`src/rtl/cpu_pkg.sv`:
```
// Shared CPU definitions: bus widths, fetch FSM state encoding and the
// default halt opcode used by instruction_fetch.
package cpu_pkg;

  localparam int ADDR_W = 8;
  localparam int DATA_W = 8;

  localparam logic [DATA_W-1:0] HALT_OPCODE_DEF = 8'hFF;

  typedef enum logic [2:0] {
    S_IDLE   = 3'd0,
    S_ADDR   = 3'd1,
    S_WAIT   = 3'd2,
    S_FULL   = 3'd3,
    S_HALTED = 3'd4
  } fetch_state_e;

endpackage

```
`src/rtl/instruction_fetch.sv`:
```
// Instruction fetch unit: one program-memory read per instruction, with a
// valid/ready hand-off to the decoder. Define IFETCH_HALT_DETECT_EN to stop on HALT_OPCODE.
module instruction_fetch
  import cpu_pkg::*;
#(
  parameter int                MEM_LATENCY = 1,
  parameter logic [DATA_W-1:0] HALT_OPCODE = HALT_OPCODE_DEF
) (
  input  logic              clk,
  input  logic              reset,
  input  logic              run,
  input  logic              flush,
  input  logic [ADDR_W-1:0] pc,
  output logic              pc_inc,
  output logic              mem_rd,
  output logic [ADDR_W-1:0] mem_addr,
  input  logic [DATA_W-1:0] mem_rdata,
  output logic [DATA_W-1:0] instr,
  output logic [ADDR_W-1:0] instr_addr,
  output logic              instr_valid,
  input  logic              instr_ready,
  output logic              busy,
  output logic              halted
);

  localparam logic [2:0] LAT = 3'(MEM_LATENCY);

  fetch_state_e      r_state, w_next;
  logic [2:0]        r_cnt;
  logic [DATA_W-1:0] r_instr;
  logic [ADDR_W-1:0] r_instr_addr;
  logic              w_capture, w_hs, w_flush;

  // A halted core ignores flush; only reset brings it back.
  assign w_flush   = flush && (r_state != S_HALTED);
  assign w_capture = (r_state == S_WAIT) && (r_cnt <= 3'd1);
  assign w_hs      = (r_state == S_FULL) && instr_ready;

  always_comb begin
    w_next = r_state;
    case (r_state)
      S_IDLE: if (run) w_next = S_ADDR;
      S_ADDR: w_next = S_WAIT;
      S_WAIT: if (w_capture) w_next = S_FULL;
      S_FULL: if (w_hs) begin
        w_next = run ? S_ADDR : S_IDLE;
`ifdef IFETCH_HALT_DETECT_EN
        if (r_instr == HALT_OPCODE) w_next = S_HALTED;
`endif
      end
`ifdef IFETCH_HALT_DETECT_EN
      S_HALTED: w_next = S_HALTED;
`endif
      default: w_next = S_IDLE;
    endcase
    if (w_flush) w_next = S_IDLE;
  end

  always_ff @(posedge clk) begin
    if (reset) begin
      r_state      <= S_IDLE;
      r_cnt        <= '0;
      r_instr      <= '0;
      r_instr_addr <= '0;
    end else begin
      r_state <= w_next;
      if (r_state == S_ADDR)
        r_cnt <= LAT;
      else if (r_state == S_WAIT && r_cnt != 3'd0)
        r_cnt <= r_cnt - 3'd1;
      if (w_capture && !w_flush) begin
        r_instr      <= mem_rdata;
        r_instr_addr <= pc;
      end
    end
  end

  // pc_inc is the only combinational strobe that reset must mask in-cycle.
  assign pc_inc      = w_capture && !w_flush && !reset;
  assign mem_rd      = (r_state == S_ADDR);
  assign mem_addr    = mem_rd ? pc : '0;
  assign instr       = r_instr;
  assign instr_addr  = r_instr_addr;
  assign instr_valid = (r_state == S_FULL);
  assign busy        = (r_state != S_IDLE) && (r_state != S_HALTED);

`ifdef IFETCH_HALT_DETECT_EN
  assign halted = (r_state == S_HALTED);
`else
  assign halted = 1'b0;
  logic w_unused_halt;
  assign w_unused_halt = ^HALT_OPCODE;
`endif

endmodule

```
`config.mk`:
```
export PLATFORM = asap7
export DESIGN_NAME = instruction_fetch
export DESIGN_NICKNAME = d
export VERILOG_FILES = /design/src/rtl/cpu_pkg.sv /design/src/rtl/instruction_fetch.sv
export SDC_FILE = /design/constraint.sdc
export NUM_CORES = 1
export LEC_CHECK = 0
export CORE_MARGIN = 1
export CORE_UTILIZATION = 50
export CORNER = BC
export DETAILED_ROUTE_END_ITERATION = 8
export DONT_BUFFER_PORTS = 1
export GPL_TIMING_DRIVEN = 0
export PLACE_DENSITY = 0.7
export SKIP_LAST_GASP = 1
export SLEW_MARGIN = 20
export SYNTH_ARGS = -nofsm -noshare
export SYNTH_HDL_FRONTEND = slang
export SYNTH_SLANG_ARGS = --single-unit
```
`constraint.sdc`:
```
# times in ps, capacitances in fF
create_clock -name clk -period 160 [get_ports clk]
set_input_delay 16 -clock clk [delete_from_list [all_inputs] [get_ports clk]]
set_output_delay 16 -clock clk [all_outputs]
set_load 2 [all_outputs]
```
After elaboration in Yosys (flattened, before gate mapping)
Cells that the tools add are included.
Storage, ports and cells
  flip-flop bits (word level): 22
  bits of input ports: 21
  output and inout bits: 29
  word-level logic and storage cells: 38
Cells by class
  $add $sub $neg: 1
  order comparisons: 1
  eq/ne operators: 7
  mux-type cells: 8
  reductions and logical operators: 16
Operators by type and width (number)
  $pmux 3 s4: 1
  $mux 3: 3
  $mux 8: 1
  $logic_and 1x1->1: 7
  $eq 3x2->1 const B: 2
  $reduce_bool 3->1: 2
  $ne 2x2->1 const B: 2
  $reduce_or 2->1: 2
  $eq 3x1->1 const B: 1
  $le 3x1->1 const B: 1
  $logic_not 3->1: 1
  $mux 1: 3
  $ne 3x3->1 const B: 1
  $reduce_and 3->1: 1
  $sub 3x1->3 const B: 1
  $logic_not 1->1: 2
  $ne 2x1->1 const B: 1
  $reduce_bool 2->1: 1

Logic depth before layout (Yosys ltp)
Gate-level depths: netlist of run 1.
  depth after elaboration: 5
  gate-level depth with buffers: 7
  mapped depth without buffers: 4

Least setup slack after synthesis of run 1
No wires, ideal clock.
  kind: register -> register
  from: register r_state[0]
  to: register r_instr[4] (netlist: instr[4])
  library setup time: 15.2 ps
  arrival time: 149.8 ps
  required time: 144.8 ps
  slack: -4.9 ps
  stages on the path, launching flop included: 8
  buffers on the path: 3
  period minus slack after synthesis: 164.9 ps
  cells stage by stage: DFFHQNx1 BUFx6f INVx3 OR5x1 BUFx6f BUFx6f NAND2x1 OA211x2
On the way
  word-level cells in the longest chain between the ends: 4
  elaborated cells on any way between the ends: 6
  classes of those cells: 2 x eq/ne; 4 x reduce/logical
RTL lines
  start: declaration: line instruction_fetch.sv:28  | fetch_state_e r_state, w_next;
  start signal: assignment: line instruction_fetch.sv:66  | r_state <= w_next;
  $ne 3x3->1: line instruction_fetch.sv:35  | assign w_flush = flush && (r_state != S_HALTED);
  $logic_and 1x1->1: line instruction_fetch.sv:35
  $logic_not 1->1: line instruction_fetch.sv:71  | if (w_capture && !w_flush) begin
  $logic_and 1x1->1 *: line instruction_fetch.sv:71
  end signal: assignment: line instruction_fetch.sv:72  | r_instr <= mem_rdata;
  end: declaration: line instruction_fetch.sv:30  | logic [DATA_W-1:0] r_instr;
Every way passes the cells marked *; elsewhere a longest branch is shown, timed or not.
A chain may end at the register's enable or synchronous reset.

Worst setup path after layout of run 1
  from: register r_cnt[2]
  to: output port pc_inc
On the way
  word-level cells in the longest chain between the ends: 4
RTL lines
  start: declaration: line instruction_fetch.sv:29  | logic [2:0] r_cnt;
  start signal: assignment: line instruction_fetch.sv:70  | r_cnt <= r_cnt - 3'd1;
  $le 3x1->1: line instruction_fetch.sv:36  | assign w_capture = (r_state == S_WAIT) && (r_cnt <= 3'd1);
  $logic_and 1x1->1: line instruction_fetch.sv:36
  $logic_and 1x1->1 (2 in series): line instruction_fetch.sv:79  | assign pc_inc = w_capture && !w_flush && !reset;
  end: declaration: line instruction_fetch.sv:14  | output logic pc_inc,
Every way passes these cells.

==> flow_summary.yaml, run 1 <==
logic_synthesis:
  synthCells: 120
  synth_nets: 141
  ys_seq_area_share_pct: 41.7
  avgSynthCellArea_um2: 0.122
  yosys.area.top_type: "DFFHQNx1"
  yosysTopAreaCellShare_pct: 41.7
  ys_types: 21
  synthTopCellsByArea: "DFFHQNx1, OA211x2, NAND2x1"
  synthFlopType: "DFFHQNx1"
  synthArstFlopShare_pct: 0
  synth_common_cells: "INVx1, DFFHQNx1, NAND2x1"
  ys.warnings.count: 1
  synth_most_common_cell: "INVx1"
  synth_area_um2: 14.7
  synth_seq_cells: 21
detailed_routing:
  antenna_left: 0
  route.m3.wl_um: 138
  via_per_inst: 5.93
  detail_route.iter0.violations: 26
  route.detailed.drc: 0
  routed_wl_um: 313
  wl_m2_um: 108
  firstDrtPassIters: 2
  wl_m4_um: 40
  avgRoutedWirePerCell_um: 1.53
  vias: 1215
floorplanning:
  core-area_um2: 27.4
  die_y_um: 7.42
  start_util_pct: 53.5
  rows: 19
  fp.dieW_um: 7.42
  ios: 50
  die_area_um2: 55.0
cts:
  clock-sinks: 21
  clockBufferDepth: 2
  cts-root-buf: "BUFx2"
  clock_latency_ps: 34
  tritoncts: "built"
  clk_pin_slew_worst_paths_ps: 26
  cts_buffers: 3
  htree_levels: 1
place:
  io_buffers: 0
  placed_cells: 158
  gp_congestion: 0.509
  hpwl_um: 215
  dpl_cell_area_um2: 15.8
global_routing:
  grtUsageTotal_pct: 7.12
  globalRouteOverflowTotal: 0
  grt_pass1_wl_um: 524
  grt_max_degree: 13
  grt_pass1_vias: 1234
pwr:
  power.internal_uw: 302
  p_comb_share_pct: 14.7
  seq_power_share_pct: 52.4
  clockPowerShare_pct: 32.9
  ir_worst_vdd_mv: 10.1
  switchingPower_uw: 90.4
  leakage_uw: 0.0138
  p_sw_share_pct: 23.0
  cellPowerDensity_nw_per_um2: 19800
worst_setup_path:
  slowest_stage: "DFFHQNx1"
  path_cells: "INVx1, OR5x1, BUFx12, NOR2x2"
  crit_buf_inv: 2
  cpLargestDelayFamily: "simple AND/OR/NAND/NOR gates"
  critPathMaxFanout: 3
  max_stage_delay_ps: 45
  crit_required_ps: 144
  reg2reg_from: "r_cnt[2]$_SDFFE_PP0P_"
  path_class: "reg2out"
  crit_path_end_kind: "primary output"
  cp.depth: 4
  cp-start-kind: "flip-flop"
  cp.arrival_ps: 160
  reg2reg_depth: 6
  startpoint: "r_cnt[2]$_SDFFE_PP0P_"
  rrSetupSlack_ps: -10
cells_and_area:
  final_cell_area_um2: 19.8
  final_cells: 205
  diodes: 0
  area_growth_pct: 35.3
  drive_gt1_share_pct: 50.9
  num-nets-final: 189
sta:
  finalSetupViolCount: 15
  min_period_ps: 176
  fin_ws_ps: -15.9
  fmax_ghz: 5.69
  worstMarginPinSlew_ps: 32.8
  fin_hold_ws_ps: 2.72
  finClkSkew_ps: 2.05
  maxSlewViolCount: 0
  rsz0062_at_grt: "yes"
  maxSlewHeadroom_pct: 89.8
  hold_viol_final: 0
  finalCritPeriodShare_pct: 110
hold_path:
  worstHoldStart: "run"
  whs_path_depth: 3
  hp-class: "in2reg"
outcome:
  status: "complete, but fails checks"
  violations: "setup timing"
job:
  drv_cap: 0
==> cell usage in the layout, fill, tap and decap left out, drive strengths merged, types with 2 or more instances in the layout <==
cell type and count:
AND2 4, AND3 9, AND4 3, BUF 57, DFFHQN 21, INV 24, NAND2 18, NOR2 4
OA21 3, OA211 16, OR3 2
==> stage by stage <==
step	TNS, ps	power [uW]	utilization, %	worst slack, ps
floorplan	-60.7	246	-	-4.94
global placement	-121	249	57.7	-9.53
detailed placement	-132	249	57.7	-10.3
CTS	-309	396	71.9	-23.2
global route	-202	402	72.4	-21.3
finish	-126	393	72.4	-15.9
==> final timing paths <==
path                                   to
setup reg to reg    instr[4]$_SDFFE_PP0P_
setup / recovery                   pc_inc
hold / removal    r_state[0]$_SDFFE_PP0P_
hold reg to reg     r_cnt[2]$_SDFFE_PP0P_
==> metal layers <==
metal	up-vias	share of wire (%)	GRT usage (%)
M7	-	0	0
M6	0	0	0
M5	0	8.0	3.70
M4	28	13	3.41
M3	97	44	13.3
M2	613	35	14.8
M1	477	-	-
==> sequential cells by signal, indices dropped and copies added (netlist names) <==
signal and count:
instr 8, r_cnt 3, instr_addr 8, r_state 2
==> timing repair <==
item	in CTS	in global routing
hold endpoints to repair	20	0
resized for setup	7	3
setup buffers	5	5
hold buffers	37	0
endpoints found under the setup margin	23	25
cloned	0	0
pin swaps	2	2
==> cell families after synthesis <==
logic type	share of synthesized area, %
buffers and inverters	15.2
AO/OA/AOI/OAI	16.2
adder cells (fa/ha/maj)	0.895
other	0.298
AND/OR/NAND/NOR	25.6
flip-flops	41.7
==> cell type report <==
type	instances	area [um^2]
inverters	24	1.08
tie cells	1	0.0437
plain buffers	6	0.875
repair buffers	47	3.66
clock buffers	4	0.452
fillers	142	7.58
flip-flops and latches	21	6.12
well taps	38	1.11
multi-input cells	64	6.50
==> worst min-delay path, cell delays in order <==
cell and delay [ps]:
AO21x1 11, AND4x1 12, BUFx2 12
==> power by group through the flow <==
stage | Clock [uW] | Combinational [uW] | Sequential, uW
after detailed placement | 0 | 35.0 | 214
after global routing | 136 | 60.2 | 206
after floorplan | 0 | 32.2 | 213
after CTS | 132 | 58.1 | 206
final | 129 | 57.6 | 206
after global placement | 0 | 35.0 | 214
Power figures use the tool's default switching activity.
==> run 2: changes to the inputs <==
PLACE_DENSITY = 0.68   (was 0.7)
clock period = 210 ps   (was 160 ps; I/O delays follow)
==> flow_summary.yaml, run 2 (synthesis gave the netlist of run 1 again) <==
worst_setup_path:
  cpLargestDelayFamily: "simple AND/OR/NAND/NOR gates"
  slowest_stage: "DFFHQNx1"
  critPathMaxFanout: 15
  max_stage_delay_ps: 42
  path_class: "reg2out"
  crit_path_end_kind: "primary output"
  path_cells: "BUFx6f, INVx3, OR5x1, BUFx6f, NOR2x2"
  cp.arrival_ps: 167
  crit_required_ps: 189
  path_common_cell: "BUFx6f"
  cp-start-kind: "flip-flop"
  crit_buf_inv: 3
detailed_routing:
  vias: 1082
  via_per_inst: 5.95
  routed_wl_um: 293
  avgRoutedWirePerCell_um: 1.61
  antenna_left: 0
  route.detailed.drc: 0
  firstDrtPassIters: 2
  detail_route.iter0.violations: 19
pwr:
  seq_power_share_pct: 53.7
  clockPowerShare_pct: 34.1
  ir_worst_vdd_mv: 9.30
  p_comb_share_pct: 12.3
  p_sw_share_pct: 23.2
  power.internal_uw: 224
  cellPowerDensity_nw_per_um2: 16500
  switchingPower_uw: 67.8
  leakage_uw: 0.0115
cells_and_area:
  area_growth_pct: 20.9
  final_cell_mix: "BUFx2, INVx1, DFFHQNx1, NAND2x1, OA211x2"
  diodes: 0
  final_common_cell: "BUFx2"
  drive_gt1_share_pct: 41.7
  final_cells: 182
  num-nets-final: 166
sta:
  hold_viol_final: 0
  fmax_ghz: 5.33
  fin_ws_ps: 22.2
  finalCritPeriodShare_pct: 89.4
  maxSlewViolCount: 0
  worstMarginPinSlew_ps: 32.2
  rsz0062_at_grt: "no"
  fin_hold_ws_ps: 1.22
  finClkSkew_ps: 2.23
  finalSetupViolCount: 0
  min_period_ps: 188
  tns_ps: 0
  maxSlewHeadroom_pct: 89.9
floorplanning:
  rows: 19
  die_area_um2: 55.0
  die_y_um: 7.42
  ios: 50
  fp.dieW_um: 7.42
  start_util_pct: 53.5
  core-area_um2: 27.4
global_routing:
  grt_pass1_wl_um: 482
  grt_pass1_vias: 1144
  grtUsageTotal_pct: 6.66
  grt_max_degree: 13
  globalRouteOverflowTotal: 0
job:
  drv_cap: 0
outcome:
  status: "completed"
cts:
  cts_buffers: 3
  clock_latency_ps: 34
  cts-root-buf: "BUFx2"
  clock-sinks: 21
  clk_pin_slew_worst_paths_ps: 26
  htree_levels: 1
  clockBufferDepth: 2
  post-cts-setup-buffers: 0
  tritoncts: "built"
place:
  placed_cells: 158
  gp_congestion: 0.502
  io_buffers: 0
  hpwl_um: 216
  preCtsSetupSlack_ps: 39.1
hold_path:
  hp-class: "in2reg"
-- run 2: path summary, 6_finish.rpt --
path / slack [ps] / depth (start not counted) / startpoint / end
hold reg to reg: 45 / 2 / r_cnt[2]$_SDFFE_PP0P_ / r_cnt[2]$_SDFFE_PP0P_
hold / removal: 1 / 3 / reset / r_cnt[2]$_SDFFE_PP0P_
setup reg to reg: 33 / 7 / r_state[0]$_SDFFE_PP0P_ / instr_addr[7]$_SDFFE_PP0P_
setup / recovery: 22 / 5 / r_state[0]$_SDFFE_PP0P_ / pc_inc
-- run 2: through the flow --
step / total power, uW / instance area (um^2) / utilization, %
6_report: 292 / 17.7 / 64.6
5_1_grt: 298 / 17.7 / 64.6
4_1_cts: 292 / 17.8 / 64.8
3_5_place_dp: 189 / 15.8 / 57.5
3_3_place_gp: 189 / 15.8 / 57.5
2_1_floorplan: 187 / 14.7 / -
-- run 2: area by class of cell --
class	instances	area, um^2
Fill cell	159	9.70
Multi-Input combinational cell	64	6.33
Sequential cell	21	6.12
Timing Repair Buffer	21	1.53
Tap cell	38	1.11
Inverter	24	1.08
Buffer	9	1.06
Clock buffer	4	0.452
Tie cell	1	0.0437
-- run 2: tightest hold or removal path, stage by stage --
cell,delay (ps)
BUFx2,12
OR4x1,11
INVx1,5
-- run 2: routing by layer --
metal	global-route usage, %	up-vias	wire (um)
M3	12.5	92	128
M5	3.33	0	21
M4	3.04	29	37
M6	0	0	0
M7	0	-	0
M2	13.9	530	106
M1	-	431	-
-- run 2: power groups by stage --
stage / logic, uW / registers, uW / clock network [uW]
5_1_grt: 37.4 / 157 / 104
4_1_cts: 36.1 / 157 / 99.4
3_5_place_dp: 26.6 / 163 / 0
6_report: 35.8 / 157 / 99.5
3_3_place_gp: 26.5 / 163 / 0
2_1_floorplan: 24.4 / 163 / 0
-- run 2: timing repair --
action | 4_1_cts | 5_1_grt
resized for setup | 0 | 1
endpoints found under the hold margin | 20 | 0
hold buffers | 21 | 0
setup endpoints to repair | 0 | 1
